## src/rtl/mem_port_arbiter_if.sv

```systemverilog
// Bus bundle between requester channels, the arbiter, and the internal-RAM and SDRAM backends.
// The slave view belongs to the arbiter. The master view belongs to whatever drives requests and models the backends.
interface mem_port_arbiter_if #(
  parameter int NCH = 2,
  parameter int AW  = 25
);
  logic [NCH-1:0]    req_enable;
  logic [NCH*AW-1:0] req_addr;
  logic [NCH*2-1:0]  req_oplen;
  logic [NCH-1:0]    req_unsigned;
  logic [NCH-1:0]    req_rw;
  logic [NCH*32-1:0] req_wdata;
  logic [NCH-1:0]    resp_valid;
  logic [NCH-1:0]    resp_err;
  logic [NCH*32-1:0] resp_rdata;

  logic              im_enable;
  logic [AW-1:0]     im_addr;
  logic              im_rw;
  logic [3:0]        im_wstrb;
  logic [31:0]       im_wdata;
  logic              im_valid;
  logic [31:0]       im_rdata;

  logic              sm_enable;
  logic [AW-1:0]     sm_addr;
  logic              sm_rw;
  logic [3:0]        sm_wstrb;
  logic [31:0]       sm_wdata;
  logic              sm_valid;
  logic [31:0]       sm_rdata;

  modport slave (
    input  req_enable, req_addr, req_oplen, req_unsigned, req_rw, req_wdata,
    output resp_valid, resp_err, resp_rdata,
    output im_enable, im_addr, im_rw, im_wstrb, im_wdata,
    input  im_valid, im_rdata,
    output sm_enable, sm_addr, sm_rw, sm_wstrb, sm_wdata,
    input  sm_valid, sm_rdata
  );

  modport master (
    output req_enable, req_addr, req_oplen, req_unsigned, req_rw, req_wdata,
    input  resp_valid, resp_err, resp_rdata,
    input  im_enable, im_addr, im_rw, im_wstrb, im_wdata,
    output im_valid, im_rdata,
    input  sm_enable, sm_addr, sm_rw, sm_wstrb, sm_wdata,
    output sm_valid, sm_rdata
  );
endinterface

```

## src/rtl/mem_port_arbiter.sv

```systemverilog
// Multi-channel memory front-end. Round-robin arbitration onto internal RAM (target 0) and SDRAM (target 1).
// Also handles byte-lane alignment of stores, extension of loads, misalignment detection and backend timeout.
module mem_port_arbiter #(
  parameter int NCH        = 2,
  parameter int AW         = 25,
  parameter int IRAM_BYTES = 16384,
  parameter int TIMEOUT    = 1024
) (
  input  logic              clk,
  input  logic              rst,
  mem_port_arbiter_if.slave bus
);
  localparam int          CW         = (NCH > 1) ? $clog2(NCH) : 1;
  localparam int          TW         = (TIMEOUT > 1) ? $clog2(TIMEOUT) : 1;
  localparam logic [AW:0] IRAM_LIMIT = (AW+1)'(IRAM_BYTES);

  typedef enum logic [1:0] {IDLE, ISSUE, RESP} state_e;

  function automatic logic [CW-1:0] rr_idx(input logic [CW-1:0] p, input int k);
    return CW'((int'(p) + k) % NCH);
  endfunction

  function automatic logic [3:0] store_strb(input logic [1:0] ofs, input logic [1:0] len);
    logic [3:0] m;
    m = 4'((5'd2 << len) - 5'd1);
    return m << ofs;
  endfunction

  function automatic logic [31:0] store_data(input logic [31:0] wd, input logic [1:0] ofs);
    return wd << {ofs, 3'b000};
  endfunction

  function automatic logic [31:0] load_ext(input logic [31:0] word, input logic [1:0] ofs,
                                           input logic [1:0] len, input logic uns);
    logic [31:0] sh;
    logic        s;
    sh = word >> {ofs, 3'b000};
    unique case (len)
      2'd0: begin s = sh[7]  & ~uns; return {{24{s}}, sh[7:0]};  end
      2'd1: begin s = sh[15] & ~uns; return {{16{s}}, sh[15:0]}; end
      2'd2: begin s = sh[23] & ~uns; return {{8{s}},  sh[23:0]}; end
      default: return sh;
    endcase
  endfunction

  logic [AW-1:0]  ch_addr  [NCH];
  logic [1:0]     ch_oplen [NCH];
  logic [31:0]    ch_wdata [NCH];
  logic [NCH-1:0] ch_sdram, ch_mis, ch_busy;
  logic [NCH-1:0] elig [2];

  state_e         state_q [2], state_d [2];
  logic [CW-1:0]  owner_q [2], owner_d [2];
  logic [CW-1:0]  ptr_q   [2], ptr_d   [2];
  logic [CW-1:0]  gnt_ch  [2];
  logic           gnt_vld [2];
  logic [TW-1:0]  cnt_q   [2], cnt_d   [2];
  logic           err_q   [2], err_d   [2];
  logic [NCH-1:0] mis_q, mis_d;

  logic [AW-1:0]  addr_q  [2];
  logic [1:0]     oplen_q [2];
  logic           uns_q   [2], rw_q [2];
  logic [31:0]    wdata_q [2], rdata_q [2];

  logic           m_valid [2], m_en [2], m_rw [2];
  logic [31:0]    m_rdata [2], m_wd [2];
  logic [AW-1:0]  m_addr  [2];
  logic [3:0]     m_strb  [2];
  logic [NCH-1:0]    resp_valid, resp_err;
  logic [NCH*32-1:0] resp_rdata;

  assign m_valid[0] = bus.im_valid;
  assign m_valid[1] = bus.sm_valid;
  assign m_rdata[0] = bus.im_rdata;
  assign m_rdata[1] = bus.sm_rdata;

  // A channel stays ineligible while any target owns it, including its response cycle.
  always_comb begin
    for (int i = 0; i < NCH; i++) begin
      ch_addr[i]  = bus.req_addr[i*AW +: AW];
      ch_oplen[i] = bus.req_oplen[i*2 +: 2];
      ch_wdata[i] = bus.req_wdata[i*32 +: 32];
      ch_sdram[i] = !({1'b0, ch_addr[i]} < IRAM_LIMIT);
      ch_mis[i]   = ({1'b0, ch_addr[i][1:0]} + {1'b0, ch_oplen[i]}) > 3'd3;
      ch_busy[i]  = mis_q[i];
      for (int t = 0; t < 2; t++) begin
        if (state_q[t] != IDLE && owner_q[t] == CW'(i)) ch_busy[i] = 1'b1;
      end
      for (int t = 0; t < 2; t++) begin
        elig[t][i] = bus.req_enable[i] & ~ch_mis[i] & ~ch_busy[i] & (ch_sdram[i] == (t != 0));
      end
    end
    mis_d = bus.req_enable & ch_mis & ~ch_busy;
  end

  always_comb begin
    for (int t = 0; t < 2; t++) begin
      gnt_vld[t] = 1'b0;
      gnt_ch[t]  = '0;
      for (int k = 0; k < NCH; k++) begin
        if (!gnt_vld[t] && elig[t][rr_idx(ptr_q[t], k)]) begin
          gnt_vld[t] = 1'b1;
          gnt_ch[t]  = rr_idx(ptr_q[t], k);
        end
      end

      state_d[t] = state_q[t];
      owner_d[t] = owner_q[t];
      ptr_d[t]   = ptr_q[t];
      cnt_d[t]   = cnt_q[t];
      err_d[t]   = err_q[t];
      unique case (state_q[t])
        IDLE: begin
          if (gnt_vld[t]) begin
            state_d[t] = ISSUE;
            owner_d[t] = gnt_ch[t];
            ptr_d[t]   = rr_idx(gnt_ch[t], 1);
            cnt_d[t]   = '0;
          end
        end
        ISSUE: begin
          if (m_valid[t]) begin
            state_d[t] = RESP;
            err_d[t]   = 1'b0;
          end else if (TIMEOUT != 0 && cnt_q[t] == TW'(TIMEOUT - 1)) begin
            state_d[t] = RESP;
            err_d[t]   = 1'b1;
          end else begin
            cnt_d[t] = cnt_q[t] + 1'b1;
          end
        end
        default: state_d[t] = IDLE;
      endcase
    end
  end

  always_ff @(posedge clk) begin
    if (rst) begin
      for (int t = 0; t < 2; t++) begin
        state_q[t] <= IDLE;
        owner_q[t] <= '0;
        ptr_q[t]   <= '0;
        cnt_q[t]   <= '0;
        err_q[t]   <= 1'b0;
      end
      mis_q <= '0;
    end else begin
      for (int t = 0; t < 2; t++) begin
        state_q[t] <= state_d[t];
        owner_q[t] <= owner_d[t];
        ptr_q[t]   <= ptr_d[t];
        cnt_q[t]   <= cnt_d[t];
        err_q[t]   <= err_d[t];
      end
      mis_q <= mis_d;
    end
  end

  // Request fields are captured at grant. Load data is captured while issuing; it is zero on writes and timeouts.
  always_ff @(posedge clk) begin
    for (int t = 0; t < 2; t++) begin
      if (state_q[t] == IDLE && gnt_vld[t]) begin
        addr_q[t]  <= ch_addr[gnt_ch[t]];
        oplen_q[t] <= ch_oplen[gnt_ch[t]];
        uns_q[t]   <= bus.req_unsigned[gnt_ch[t]];
        rw_q[t]    <= bus.req_rw[gnt_ch[t]];
        wdata_q[t] <= ch_wdata[gnt_ch[t]];
      end
      if (state_q[t] == ISSUE) begin
        rdata_q[t] <= (m_valid[t] && !rw_q[t]) ?
                      load_ext(m_rdata[t], addr_q[t][1:0], oplen_q[t], uns_q[t]) : '0;
      end
    end
  end

  always_comb begin
    resp_valid = mis_q;
    resp_err   = mis_q;
    resp_rdata = '0;
    for (int t = 0; t < 2; t++) begin
      for (int i = 0; i < NCH; i++) begin
        if (state_q[t] == RESP && owner_q[t] == CW'(i)) begin
          resp_valid[i]         = 1'b1;
          resp_err[i]           = err_q[t];
          resp_rdata[i*32 +: 32] = rdata_q[t];
        end
      end
      m_en[t]   = (state_q[t] == ISSUE);
      m_addr[t] = m_en[t] ? {addr_q[t][AW-1:2], 2'b00} : '0;
      m_rw[t]   = m_en[t] & rw_q[t];
      m_strb[t] = m_rw[t] ? store_strb(addr_q[t][1:0], oplen_q[t]) : 4'b0000;
      m_wd[t]   = m_rw[t] ? store_data(wdata_q[t], addr_q[t][1:0]) : 32'h0;
    end
  end

  assign bus.resp_valid = resp_valid;
  assign bus.resp_err   = resp_err;
  assign bus.resp_rdata = resp_rdata;

  assign bus.im_enable = m_en[0];
  assign bus.im_addr   = m_addr[0];
  assign bus.im_rw     = m_rw[0];
  assign bus.im_wstrb  = m_strb[0];
  assign bus.im_wdata  = m_wd[0];

  assign bus.sm_enable = m_en[1];
  assign bus.sm_addr   = m_addr[1];
  assign bus.sm_rw     = m_rw[1];
  assign bus.sm_wstrb  = m_strb[1];
  assign bus.sm_wdata  = m_wd[1];
endmodule

```

## src/flat_wrapper.sv

```systemverilog
// flat-port wrapper written by rule: the top's interface ports become plain ports
module mem_port_arbiter_flat 
#(
  parameter int NCH        = 2,
  parameter int AW         = 25,
  parameter int IRAM_BYTES = 16384,
  parameter int TIMEOUT    = 1024
)
  (clk, rst, bus_req_enable, bus_req_addr, bus_req_oplen, bus_req_unsigned, bus_req_rw, bus_req_wdata, bus_resp_valid, bus_resp_err, bus_resp_rdata, bus_im_enable, bus_im_addr, bus_im_rw, bus_im_wstrb, bus_im_wdata, bus_im_valid, bus_im_rdata, bus_sm_enable, bus_sm_addr, bus_sm_rw, bus_sm_wstrb, bus_sm_wdata, bus_sm_valid, bus_sm_rdata);
  mem_port_arbiter_if #(.NCH(NCH), .AW(AW)) bus_i ();
  input  logic clk;
  input  logic rst;
  input wire logic [$bits(bus_i.req_enable)-1:0] bus_req_enable;
  input wire logic [$bits(bus_i.req_addr)-1:0] bus_req_addr;
  input wire logic [$bits(bus_i.req_oplen)-1:0] bus_req_oplen;
  input wire logic [$bits(bus_i.req_unsigned)-1:0] bus_req_unsigned;
  input wire logic [$bits(bus_i.req_rw)-1:0] bus_req_rw;
  input wire logic [$bits(bus_i.req_wdata)-1:0] bus_req_wdata;
  output wire logic [$bits(bus_i.resp_valid)-1:0] bus_resp_valid;
  output wire logic [$bits(bus_i.resp_err)-1:0] bus_resp_err;
  output wire logic [$bits(bus_i.resp_rdata)-1:0] bus_resp_rdata;
  output wire logic [$bits(bus_i.im_enable)-1:0] bus_im_enable;
  output wire logic [$bits(bus_i.im_addr)-1:0] bus_im_addr;
  output wire logic [$bits(bus_i.im_rw)-1:0] bus_im_rw;
  output wire logic [$bits(bus_i.im_wstrb)-1:0] bus_im_wstrb;
  output wire logic [$bits(bus_i.im_wdata)-1:0] bus_im_wdata;
  input wire logic [$bits(bus_i.im_valid)-1:0] bus_im_valid;
  input wire logic [$bits(bus_i.im_rdata)-1:0] bus_im_rdata;
  output wire logic [$bits(bus_i.sm_enable)-1:0] bus_sm_enable;
  output wire logic [$bits(bus_i.sm_addr)-1:0] bus_sm_addr;
  output wire logic [$bits(bus_i.sm_rw)-1:0] bus_sm_rw;
  output wire logic [$bits(bus_i.sm_wstrb)-1:0] bus_sm_wstrb;
  output wire logic [$bits(bus_i.sm_wdata)-1:0] bus_sm_wdata;
  input wire logic [$bits(bus_i.sm_valid)-1:0] bus_sm_valid;
  input wire logic [$bits(bus_i.sm_rdata)-1:0] bus_sm_rdata;
  assign bus_i.req_enable = bus_req_enable;
  assign bus_i.req_addr = bus_req_addr;
  assign bus_i.req_oplen = bus_req_oplen;
  assign bus_i.req_unsigned = bus_req_unsigned;
  assign bus_i.req_rw = bus_req_rw;
  assign bus_i.req_wdata = bus_req_wdata;
  assign bus_resp_valid = bus_i.resp_valid;
  assign bus_resp_err = bus_i.resp_err;
  assign bus_resp_rdata = bus_i.resp_rdata;
  assign bus_im_enable = bus_i.im_enable;
  assign bus_im_addr = bus_i.im_addr;
  assign bus_im_rw = bus_i.im_rw;
  assign bus_im_wstrb = bus_i.im_wstrb;
  assign bus_im_wdata = bus_i.im_wdata;
  assign bus_i.im_valid = bus_im_valid;
  assign bus_i.im_rdata = bus_im_rdata;
  assign bus_sm_enable = bus_i.sm_enable;
  assign bus_sm_addr = bus_i.sm_addr;
  assign bus_sm_rw = bus_i.sm_rw;
  assign bus_sm_wstrb = bus_i.sm_wstrb;
  assign bus_sm_wdata = bus_i.sm_wdata;
  assign bus_i.sm_valid = bus_sm_valid;
  assign bus_i.sm_rdata = bus_sm_rdata;
  mem_port_arbiter #(.NCH(NCH), .AW(AW), .IRAM_BYTES(IRAM_BYTES), .TIMEOUT(TIMEOUT)) u_core (.clk(clk), .rst(rst), .bus(bus_i));
endmodule
```

## config.mk

```make
export PLATFORM = asap7
export DESIGN_NAME = mem_port_arbiter_flat
export DESIGN_NICKNAME = d
export VERILOG_FILES = /design/src/rtl/mem_port_arbiter_if.sv /design/src/rtl/mem_port_arbiter.sv /design/src/flat_wrapper.sv
export SDC_FILE = /design/constraint.sdc
export NUM_CORES = 1
export LEC_CHECK = 0
export BUFFER_PORTS_ARGS = -buffer_cell BUFx2_ASAP7_75t_R
export CAP_MARGIN = 15
export CORE_MARGIN = 1.5
export CORE_UTILIZATION = 32
export CORNER = WC
export CTS_CLUSTER_DIAMETER = 20
export CTS_CLUSTER_SIZE = 24
export DETAILED_ROUTE_END_ITERATION = 6
export GPL_TIMING_DRIVEN = 1
export PLACE_DENSITY = 0.54
export SYNTH_ARGS = -nofsm -noshare
export SYNTH_HDL_FRONTEND = slang
export SYNTH_SLANG_ARGS = --single-unit
```

## constraint.sdc

```tcl
# times in ps, capacitances in fF
create_clock -name clk -period 1160 [get_ports clk]
set_input_delay 232 -clock clk [delete_from_list [all_inputs] [get_ports clk]]
set_output_delay 232 -clock clk [all_outputs]
set_load 5 [all_outputs]
```

Yosys cells after proc, flatten, opt, wreduce, memory -nomap -nowiden
Memory sizes are Yosys's and may differ from the RTL's.
Cells that the tools add are included.
{"block": "op_classes", "n_addsub": 10, "n_lt_le_gt_ge": 12, "n_eq_ne": 10, "n_shift": 8, "mux": 121, "bitwise_logic": 39, "n_reduce_logical": 26}
{"operator": "32-bit 2-to-1 mux", "n": 16}
{"operator": "25-bit 2-to-1 mux", "n": 8}
{"operator": "32-bit one-hot mux with 3 select lines", "n": 2}
{"operator": "10-bit 2-to-1 mux", "n": 8}
{"operator": "1-bit 2-to-1 mux", "n": 67}
{"operator": "32-bit by 5-bit << shifter with 32-bit output", "n": 2}
{"operator": "32-bit by 5-bit right shift with 32-bit output", "n": 2}
{"operator": "25-bit by 15-bit < comparator with 1-bit output, second input constant", "n": 2}
{"operator": "10-bit one-hot mux with 2 select lines", "n": 2}
{"operator": "2-bit 2-to-1 mux", "n": 14}
{"operator": "10-bit by 1-bit adder with 10-bit output, second input constant", "n": 2}
{"operator": "10-bit == test, second input constant", "n": 2}
{"operator": "1-bit bitwise AND", "n": 16}
{"operator": "1-bit logical AND", "n": 14}
{"operator": "1-bit by 2-bit < comparator with 1-bit output, second input constant", "n": 6}
{"operator": "1-bit OR", "n": 10}
{"operator": "2-bit by 1-bit == test with 1-bit output, second input constant", "n": 4}
{"operator": "2-bit == test, second input constant", "n": 4}
{"operator": "2-bit zero test", "n": 4}
{"operator": "4-bit 2-to-1 mux", "n": 2}
{"operator": "1-bit inverter", "n": 8}
{"operator": "2-bit one-hot mux with 2 select lines", "n": 2}
{"operator": "2-bit by 2-bit << shifter with 4-bit output, first input constant", "n": 2}
{"operator": "4-bit by 2-bit << shifter with 4-bit output", "n": 2}
{"operator": "other kinds (10)", "n": 25}
{"block": "totals", "regBits": 2, "ram_bits": 216, "in_bits": 192, "out_inout_bits": 194, "word_cells": 238, "memories": 11}
{"memory": "u_core.rdata_q", "words": 2, "word_bits": 32, "read_ports": 2, "rd_ports_with_merged_regs": 0, "write_ports": 2, "line": "mem_port_arbiter.sv:64", "rtl": "logic [31:0] wdata_q [2], rdata_q [2];"}
{"memory": "u_core.wdata_q", "words": 2, "word_bits": 32, "read_ports": 2, "rd_ports_with_merged_regs": 0, "write_ports": 2, "line": "mem_port_arbiter.sv:64"}
{"memory": "u_core.addr_q", "words": 2, "word_bits": 25, "read_ports": 2, "rd_ports_with_merged_regs": 0, "write_ports": 2, "line": "mem_port_arbiter.sv:61", "rtl": "logic [AW-1:0] addr_q [2];"}
{"memory": "u_core.cnt_q", "words": 2, "word_bits": 10, "read_ports": 2, "rd_ports_with_merged_regs": 0, "write_ports": 2, "line": "mem_port_arbiter.sv:57", "rtl": "logic [TW-1:0] cnt_q [2], cnt_d [2];"}
{"memory": "u_core.oplen_q", "words": 2, "word_bits": 2, "read_ports": 2, "rd_ports_with_merged_regs": 0, "write_ports": 2, "line": "mem_port_arbiter.sv:62", "rtl": "logic [1:0] oplen_q [2];"}
{"memory": "u_core.state_q", "words": 2, "word_bits": 2, "read_ports": 2, "rd_ports_with_merged_regs": 0, "write_ports": 2, "line": "mem_port_arbiter.sv:52", "rtl": "state_e state_q [2], state_d [2];"}
{"memory": "+5 memories"}

Longest topological paths before layout
Gate-level depths: netlist (run 1).
{"block": "logic_depth", "ltp_word": 17, "mapped_depth": 9, "depth_no_buf": 7}

Worst setup path after synthesis (run 1)
OpenSTA, ideal clock, no wires.
{"block": "synth_timing", "path_type": "reg2out", "from": "mem u_core.state_q[0][0] (netlist bit)", "to": "out bus_im_enable", "t_arrival_ps": 412.7, "required_time_ps": 928.0, "path_slack_ps": 515.3, "stages_incl_launch_ff": 6, "n_path_buf": 2, "path_cell_list": "DFFHQNx1 > INVx1 > NAND2x1 > INVx1 > BUFx2 > BUFx2"}
{"item": "start, declared", "line": "mem_port_arbiter.sv:52"}
{"item": "end, declared", "line": "flat_wrapper.sv:22", "rtl": "output wire logic [$bits(bus_i.im_enable)-1:0] bus_im_enable;"}

==> summary.txt, run 1 <==
Clock network
  – Clk slew on worst S/H paths: 28 ps
  – Buffer depth of the longest clock path: 3
  – H-Tree Depth: 1
  – TritonCTS Sinks: 218
  – Later-pin clock latency in the skew report: 117 ps
  – CTS tree: done
  – CTS buffer count: 13
  – Post-CTS setup buffers: 0
  – Post-cts resize count: 0
  – Cts hold-fix bufs: 0
  – Root buffer cell: BUFx8

Die
  – Die W: 26.9 um
  – IO Count: 386
  – FP Rows: 87
  – Die area: 722 um^2
  – Core Area: 559 um^2
  – Die Ht: 26.9 um
  – Starting Density: 32.6%

STA
  – Fin. max-slew vios: 0
  – RSZ-0062 raised after global routing: false
  – Final hold vios: 0
  – Slew @ Worst Pin: 250 ps
  – Setup-failing EPs final: 0
  – Max-slew headroom: 21.9%
  – Tcrit/Tclk final: 86.9%
  – Clock skew: 13.5 ps
  – Final Hold Slack: 77.8 ps
  – Max Freq: 992 MHz
  – Min cycle time layout: 1008 ps
  – Setup TNS Final: 0 ps

Synthesis
  – Post-Synthesis Cells: 1,419
  – XOR/XNOR share of the synthesized area: 0%
  – Largest family of logic cells by synthesized area: compound AO/OA/AOI/OAI gates
  – Mean Syn Cell Area: 0.128 um^2
  – Mapped Area: 182 um^2
  – Simple-gate share of the synthesized area: 18.7%
  – Most area-consuming cells after synthesis: DFFHQNx1 35%, AO222x2 11%, OAI22x1 7.6%
  – Synth cell types: 44
  – Synthesized-area fraction occupied by adder cells: 0.288%
  – Ys async rst share: 0%
  – Commonest register cell after synthesis: DFFHQNx1
  – Post-synthesis sequential area ratio: 34.9%
  – Share of the synthesized area in the top cell type: 34.9%
  – Compound-Gate Fraction of Synth Area: 36.1%
  – Seq cells post-synth: 218
  – Ys Warns: 1
  – Cell taking the most area after synthesis: DFFHQNx1

Drt
  – Pre-antenna DRT Iters: 4
  – M2 Routed Length: 2520 um
  – Drt total wl: 6520 um
  – Vias per cell: 8.32
  – Initial DRC Count: 388
  – Routed wl M4: 727 um
  – WL M3: 2920 um
  – WL/cell: 3.45 um
  – Antenna Nets Post-Route: 0
  – DRC: 0
  – Via count: 15,700

Power
  – Max VDD drop: 1.30 mV
  – Pwr dens: 2730 nW/um^2
  – Leak: 2.79 uW

Critical path
  – Reg2reg end: u_core.cnt_q[0][1]
  – FF-to-FF Start: u_core.state_q[0][0]
  – Startpoint types: register
  – CP Class: register to output port
  – Maximum fanout along the worst path: 33
  – Worst EP required: 928 ps
  – CP dominant cell by count: BUFx2
  – Critical Path Max Stage Delay: 171 ps
  – Crit end category: output port
  – CP arrival: 776 ps
  – Reg2reg path depth: 8
  – Slowest-stage cell, CP: DFFHQNx2
  – Crit path cell chain: OR3x1, NAND2x1, BUFx2, OAI22x1, BUFx2
  – R2R setup slack: 437 ps

Global routing
  – Global route overflow: 0
  – Largest net degree at the start of global routing: 42
  – First-pass GRT wire length: 9190 um
  – Vias in the first global route: 14,200
  – GRT Overall Usage: 10.3%

Finish
  – Nets: 1,902
  – Diodes inserted: 0
  – Commonest non-fill, non-tap cell in the layout: BUFx2
  – Most frequent cells in the layout: 408 x BUFx2, 213 x DFFHQNx1, 182 x INVx1, 113 x NAND2x1, 111 x AO222x2
  – Area grow syn2layout: 16.3%
  – FILL cells: 2,783
  – Share of cells above drive strength 1: 42.7%

Place
  – Post-DP HPWL: 5060 um
  – RD Place Congestion: 0.611
  – PortBufs: 381

Run
  – Max-Cap Viols: 0

Hold path
  – Worst Hold Launch: u_core.cnt_q[0][14]
  – Hold Crit Class: register to register
  – Worst hold endpoint: u_core.cnt_q[0][14]
  – Worst Hold Depth: 1

Status
  – Status: finished clean
-- per-stage QoR --
stage                     power [uW]  instances  worst slack, ps  area, um^2  util [%]
after floorplan                  421       1422              515         182         -
after global placement           464       1869              302         207      37.1
after detailed placement         464       1869              281         207      37.1
after CTS                        582       1890              150         212      37.9
after global routing             597       1890              125         212      37.9
final                            580       1890              152         212      37.9
-- cells by family after synthesis --
kind of cell               count (synthesis)
AOI/OAI and AO/OA                        500
and+or+nand+nor                          374
buffers and inverters                    322
DFF                                      218
adders and majority gates                  4
other                                      1
-- how the worst max path moves through the flow --
stage | from | depth (start not counted) | end
after CTS | u_core.state_q[0][3] | 5 | bus_resp_rdata[10]
final | u_core.state_q[0][3] | 5 | bus_resp_rdata[4]
after global routing | u_core.state_q[0][3] | 5 | bus_resp_rdata[4]
after global placement | u_core.state_q[0][3] | 5 | bus_resp_rdata[3]
after detailed placement | u_core.state_q[0][3] | 5 | bus_resp_rdata[10]
after floorplan | u_core.state_q[0][0] | 5 | bus_im_enable
-- worst max-delay path: cells and delay by family (launching register included) --
kind / cells / cell delay, ps
and+or+nand+nor: 2 / 253
DFF: 1 / 171
AOI/OAI and AO/OA: 1 / 37
buffers and inverters: 2 / 183
-- registers in the layout, indices dropped and copies added (netlist names) --
signal          flops
u_core.rdata_q     64
u_core.rw_q         2
u_core.ptr_q        2
u_core.mis_q        2
u_core.err_q        2
u_core.oplen_q      4
u_core.cnt_q       20
u_core.addr_q      50
u_core.state_q      4
u_core.owner_q      2
u_core.uns_q        2
u_core.wdata_q     64
-- report_power, final --
group | switching, uW | internal [uW] | total, uW
registers | 35.7 | 230 | 266
clock network | 62.3 | 59.2 | 122
logic | 97.7 | 92.0 | 192
total | 196 | 381 | 580
-- layer usage --
layer | track usage [%] | vias up | share of wire, %
M1 | - | 5759 | -
M2 | 23.0 | 8623 | 39
M3 | 19.4 | 1107 | 45
M4 | 4.37 | 239 | 11
M5 | 3.47 | 0 | 5.4
M6 | 0 | 0 | 0
M7 | 0 | - | 0
-- cell type report --
type	count	area, um^2	share of cell area [%]
Clock buffer	20	4.24	2.00
Tap cell	174	5.07	2.39
Clock inverter	1	0.437	0.206
Tie cell	4	0.175	0.0825
Sequential cell	218	63.7	30.0
Timing Repair Buffer	406	29.7	14.0
Inverter	189	8.38	3.95
Multi-Input combinational cell	878	100	47.3
-- synthesized netlist by cell type (39+ instances only) --
library cell	n
AO21x1	96
OAI22x1	95
AND2x2	65
NAND2x1	113
OA211x2	57
NOR2x1	52
DFFHQNx1	218
INVx1	189
OA21x2	39
BUFx2	128
AO222x2	111
AND3x1	69
Power figures use the tool's default switching activity.
==> run 2: changes to the inputs <==
--- a/config.mk
+++ b/config.mk
@@ -14,6 +14,7 @@
 export CTS_CLUSTER_SIZE = 24
 export DETAILED_ROUTE_END_ITERATION = 6
 export GPL_TIMING_DRIVEN = 1
+export MAX_ROUTING_LAYER = M5
 export PLACE_DENSITY = 0.54
 export SYNTH_ARGS = -nofsm -noshare
 export SYNTH_HDL_FRONTEND = slang
==> run 2 against run 1 <==
Non-clock buffer count unchanged. Total power increased by 0.35%. Flip-flop and latch count unchanged. Via count about the same. Clock power about the same. Combinational power about the same. First-iteration DRC count increased by 1.3%. Register-to-register slack got worse by 59 ps. Worst setup slack improved by 19 ps. Hold slack got worse by 0.46 ps. Largest cell class unchanged. Highest routed layer unchanged.
==> summary.txt, run 2 (same netlist as run 1, synthesis figures left out) <==
Finish
  – Nets: 1,902
  – Commonest non-fill, non-tap cell in the layout: BUFx2
  – Share of cells above drive strength 1: 42.7%
  – Most frequent cells in the layout: 408 x BUFx2, 213 x DFFHQNx1, 182 x INVx1, 113 x NAND2x1, 111 x AO222x2
  – Diodes inserted: 0
  – Biggest regs: u_core.rdata_q (64), u_core.wdata_q (64), u_core.addr_q (50)
  – Area grow syn2layout: 16.4%

Clock network
  – Post-cts resize count: 0
  – Later-pin clock latency in the skew report: 121 ps
  – TritonCTS Sinks: 218
  – H-Tree Depth: 1
  – CTS tree: done
  – Clk slew on worst S/H paths: 27 ps
  – CTS buffer count: 13
  – Post-CTS setup buffers: 0
  – Cts hold-fix bufs: 0
  – Root buffer cell: BUFx8
  – Buffer depth of the longest clock path: 3

Critical path
  – Crit end category: output port
  – Startpoint types: register
  – Worst EP required: 928 ps
  – CP Class: register to output port
  – Maximum fanout along the worst path: 33
  – CP arrival: 757 ps

Power
  – Max VDD drop: 0.975 mV
  – Leak: 2.79 uW
  – Pwr dens: 2740 nW/um^2

Global routing
  – GRT Overall Usage: 13.4%
  – First-pass GRT wire length: 9210 um
  – Vias in the first global route: 14,200
  – Global route overflow: 0
  – Largest net degree at the start of global routing: 42

Drt
  – DRC: 0
  – Via count: 15,700
  – Antenna Nets Post-Route: 0
  – Drt total wl: 6530 um
  – Vias per cell: 8.31
  – Initial DRC Count: 393
  – WL/cell: 3.45 um
  – Pre-antenna DRT Iters: 4

STA
  – RSZ-0062 raised after global routing: false
  – Clock skew: 12.5 ps
  – Max Freq: 1010 MHz
  – Slew @ Worst Pin: 269 ps
  – Tcrit/Tclk final: 85.3%
  – Setup TNS Final: 0 ps
  – Fin. max-slew vios: 0
  – Min cycle time layout: 989 ps
  – Setup-failing EPs final: 0
  – Max-slew headroom: 16.0%
  – Final Hold Slack: 77.3 ps
  – Final hold vios: 0

Die
  – FP Rows: 87
  – Core Area: 559 um^2
  – Starting Density: 32.6%
  – Die Ht: 26.9 um
  – Die W: 26.9 um
  – Die area: 722 um^2
  – IO Count: 386

Run
  – Max-Cap Viols: 0

Place
  – Post-DP HPWL: 5060 um
  – RD Place Congestion: 0.683
  – PortBufs: 381

Status
  – Status: finished clean

Hold path
  – Hold Crit Class: register to register
run 2: cell count changes in the layout (fill, tap and decap cells not counted):
cell	delta
INVx8	+1
run 2: layout make-up:
class | count | area [um^2]
well taps | 174 | 5.07
multi-input cells | 878 | 100
fillers | 2805 | 347
tie cells | 4 | 0.175
flip-flops and latches | 218 | 63.7
clock inverters | 2 | 0.583
clock buffers | 20 | 4.24
inverters | 189 | 8.38
repair buffers | 406 | 29.7
run 2: final timing paths:
kind,start,endpoint,slack (ps),depth (start not counted)
setup / recovery,u_core.state_q[0][3],bus_resp_rdata[19],171,5
hold / removal,u_core.cnt_q[0][14],u_core.cnt_q[0][14],77,1
setup reg to reg,u_core.state_q[0][3],u_core.cnt_q[0][0],378,7
hold reg to reg,u_core.cnt_q[0][14],u_core.cnt_q[0][14],77,1
run 2: layer usage:
layer | GRT usage [%] | up-vias | routed length, um
M5 | 3.83 | 0 | 387
M1 | - | 5760 | -
M4 | 3.71 | 248 | 628
M2 | 23.5 | 8659 | 2610
M3 | 19.5 | 1047 | 2900
M6 | - | 0 | 0
M7 | - | - | 0
run 2: critical path, cell delays in order, from the launching register on:
cell,delay [ps]
DFFHQNx2,172
OR3x1,98
NAND2x1,131
BUFx2,128
OAI22x1,38
BUFx2,55
run 2: power breakdown:
group	total (uW)	internal, uW	switching, uW
logic	192	92.1	97.8
clock network	124	59.8	64.0
registers	266	230	35.3
total	582	382	197
run 2: through the flow:
step / setup WS (ps) / instance area [um^2] / utilization (%) / power [uW] / instances
global route: 145 / 212 / 37.9 / 599 / 1891
CTS: 171 / 212 / 37.9 / 584 / 1891
floorplan: 515 / 182 / - / 421 / 1422
finish: 171 / 212 / 37.9 / 582 / 1891
detailed placement: 305 / 207 / 37.1 / 464 / 1869
global placement: 316 / 207 / 37.1 / 464 / 1869
==> run 3: changes to the inputs <==
--- a/config.mk
+++ b/config.mk
@@ -5,17 +5,17 @@
 export SDC_FILE = /design/constraint.sdc
 export NUM_CORES = 1
 export LEC_CHECK = 0
-export BUFFER_PORTS_ARGS = -buffer_cell BUFx2_ASAP7_75t_R
+export BUFFER_PORTS_ARGS = -buffer_cell BUFx4_ASAP7_75t_R
 export CAP_MARGIN = 15
 export CORE_MARGIN = 1.5
-export CORE_UTILIZATION = 32
+export CORE_UTILIZATION = 58
 export CORNER = WC
 export CTS_CLUSTER_DIAMETER = 20
 export CTS_CLUSTER_SIZE = 24
 export DETAILED_ROUTE_END_ITERATION = 6
 export GPL_TIMING_DRIVEN = 1
 export MAX_ROUTING_LAYER = M5
-export PLACE_DENSITY = 0.54
+export PLACE_DENSITY = 0.87
 export SYNTH_ARGS = -nofsm -noshare
 export SYNTH_HDL_FRONTEND = slang
 export SYNTH_SLANG_ARGS = --single-unit
==> run 3 against run 2 <==
Final area grew 3.7%. Core utilization increased by 33 points. Sequential share of layout area shrank 1.1 points. Register-to-register slack better by 28 ps. Clock power fell by 28%. Highest routed layer unchanged. Global-route usage grew 5.5 points. Non-clock buffer count fell by 2. Critical path depth stayed put. Count of clock-buffer cells in the layout did not move. Hold slack improved by 1.8 ps. Largest cell class unchanged. Flip-flop and latch count unchanged. Fmax down 0.35%.
==> summary.txt, run 3 (same netlist as run 1, synthesis figures left out) <==
Status
  – Status: finished clean

Finish
  – Biggest regs: u_core.rdata_q (64), u_core.wdata_q (64), u_core.addr_q (50)
  – Post-layout instance area: 220 um^2
  – Area grow syn2layout: 20.7%
  – Most frequent cells in the layout: 384 x BUFx4, 213 x DFFHQNx1, 184 x INVx1, 113 x NAND2x1, 111 x AO222x2
  – Nets: 1,900
  – Final Core Density: 70.8%
  – Commonest non-fill, non-tap cell in the layout: BUFx4
  – Diodes inserted: 0
  – Share of cells above drive strength 1: 42.5%
  – FILL cells: 1,554

Die
  – Die W: 20.7 um
  – Core Area: 311 um^2
  – Starting Density: 58.6%
  – IO Count: 386
  – Die Ht: 20.7 um
  – Die area: 430 um^2
  – FP Rows: 65

Drt
  – DRC: 0
  – Via count: 15,600
  – Drt total wl: 5450 um
  – Antenna Nets Post-Route: 0
  – Vias per cell: 8.46
  – WL/cell: 2.95 um
  – Initial DRC Count: 392
  – Pre-antenna DRT Iters: 6

Hold path
  – Worst Hold Depth: 1
  – Hold Crit Class: register to register
  – Worst hold endpoint: u_core.cnt_q[0][14]
  – Worst Hold Launch: u_core.cnt_q[0][14]

Global routing
  – Global route overflow: 0
  – Largest net degree at the start of global routing: 52
  – First-pass GRT wire length: 8030 um
  – Vias in the first global route: 14,000
  – GRT Overall Usage: 18.9%

STA
  – Final hold vios: 0
  – Fin. max-slew vios: 0
  – Setup-failing EPs final: 0
  – Max-slew headroom: 16.7%
  – RSZ-0062 raised after global routing: false
  – Min cycle time layout: 993 ps
  – Slew @ Worst Pin: 267 ps
  – Clock skew: 12.2 ps
  – Setup TNS Final: 0 ps
  – Max Freq: 1010 MHz
  – Tcrit/Tclk final: 85.6%

Clock network
  – Post-cts resize count: 0
  – Post-CTS setup buffers: 0
  – CTS tree: done
  – Cts hold-fix bufs: 0
  – Buffer depth of the longest clock path: 3
  – Clk slew on worst S/H paths: 41 ps
  – TritonCTS Sinks: 218
  – H-Tree Depth: 1
  – Later-pin clock latency in the skew report: 134 ps
  – CTS buffer count: 13
  – Root buffer cell: BUFx4

Critical path
  – Startpoint types: register
  – FF-to-FF Start: u_core.state_q[0][1]
  – CP arrival: 761 ps
  – Reg2reg path depth: 6
  – Worst EP required: 928 ps
  – Reg2reg end: u_core.wdata_q[0][9]
  – Crit end category: output port
  – R2R setup slack: 406 ps
  – CP startpoint: u_core.state_q[0][3]
  – Maximum fanout along the worst path: 33
  – CP Class: register to output port

Run
  – Max-Cap Viols: 0

Power
  – Leak: 3.24 uW
  – Clock share of power: 16.2%
  – Sw Pwr: 186 uW
  – Sw frac: 33.8%
  – Pwr dens: 2500 nW/um^2
  – Logic gate share of total power: 35.8%
  – Flop pwr share: 48.0%
  – Internal power: 362 uW
  – Max VDD drop: 1.12 mV

Place
  – RD Place Congestion: 0.705
  – PortBufs: 381
  – Post-DP HPWL: 4210 um
  – Placed inst area: 217 um^2
[run 3: layer usage]
metal	part of all wire [%]	routed length, um	global-route usage [%]	vias up
M6	0	0	-	0
M3	45	2480	28.0	1463
M1	-	-	-	5756
M7	0	0	-	-
M4	15	828	5.97	242
M2	34	1850	32.8	8143
M5	5.4	296	4.36	0
[run 3: worst max path at each step]
| stage | slack, ps | cells past startpoint | to |
|---|---|---|---|
| floorplan | 515 | 5 | bus_im_enable |
| global placement | 338 | 5 | bus_resp_rdata[36] |
| detailed placement | 324 | 5 | bus_resp_rdata[39] |
| CTS | 176 | 5 | bus_resp_rdata[39] |
| global route | 150 | 5 | bus_resp_rdata[38] |
| finish | 167 | 5 | bus_resp_rdata[52] |
[run 3: layout make-up]
type | instances | area, um^2 | area share (%)
clock buffer | 20 | 2.57 | 1.17
clock inverter | 2 | 0.510 | 0.232
inverter | 189 | 8.35 | 3.80
multi-input combinational | 878 | 100 | 45.6
sequential | 218 | 63.7 | 28.9
tap | 130 | 3.79 | 1.72
tie | 4 | 0.175 | 0.0795
timing repair buffer | 404 | 40.6 | 18.5
[run 3: power by group through the flow]
stage                     combinational, uW  sequential, uW  clock [uW]
final                                   197             264        89.2
after global routing                    205             266        94.0
after CTS                               196             264        89.1
after detailed placement                196             272           0
after global placement                  193             272           0
after floorplan                         162             258           0
[run 3: worst max-delay path: stages, from the launching register on]
cell and delay, ps:
DFFHQNx2 176, OR3x1 141, NAND2x1 49, BUFx2 139
OAI22x1 45, BUFx4 63
[run 3: per-stage QoR]
step                      total power, uW  cells  setup slack (ps)  hold slack, ps
after global routing                  565   1845               150            81.0
after CTS                             549   1845               176            77.0
final                                 551   1845               167            79.2
after floorplan                       421   1422               515            73.8
after global placement                465   1823               338            75.6
after detailed placement              467   1823               324            76.7
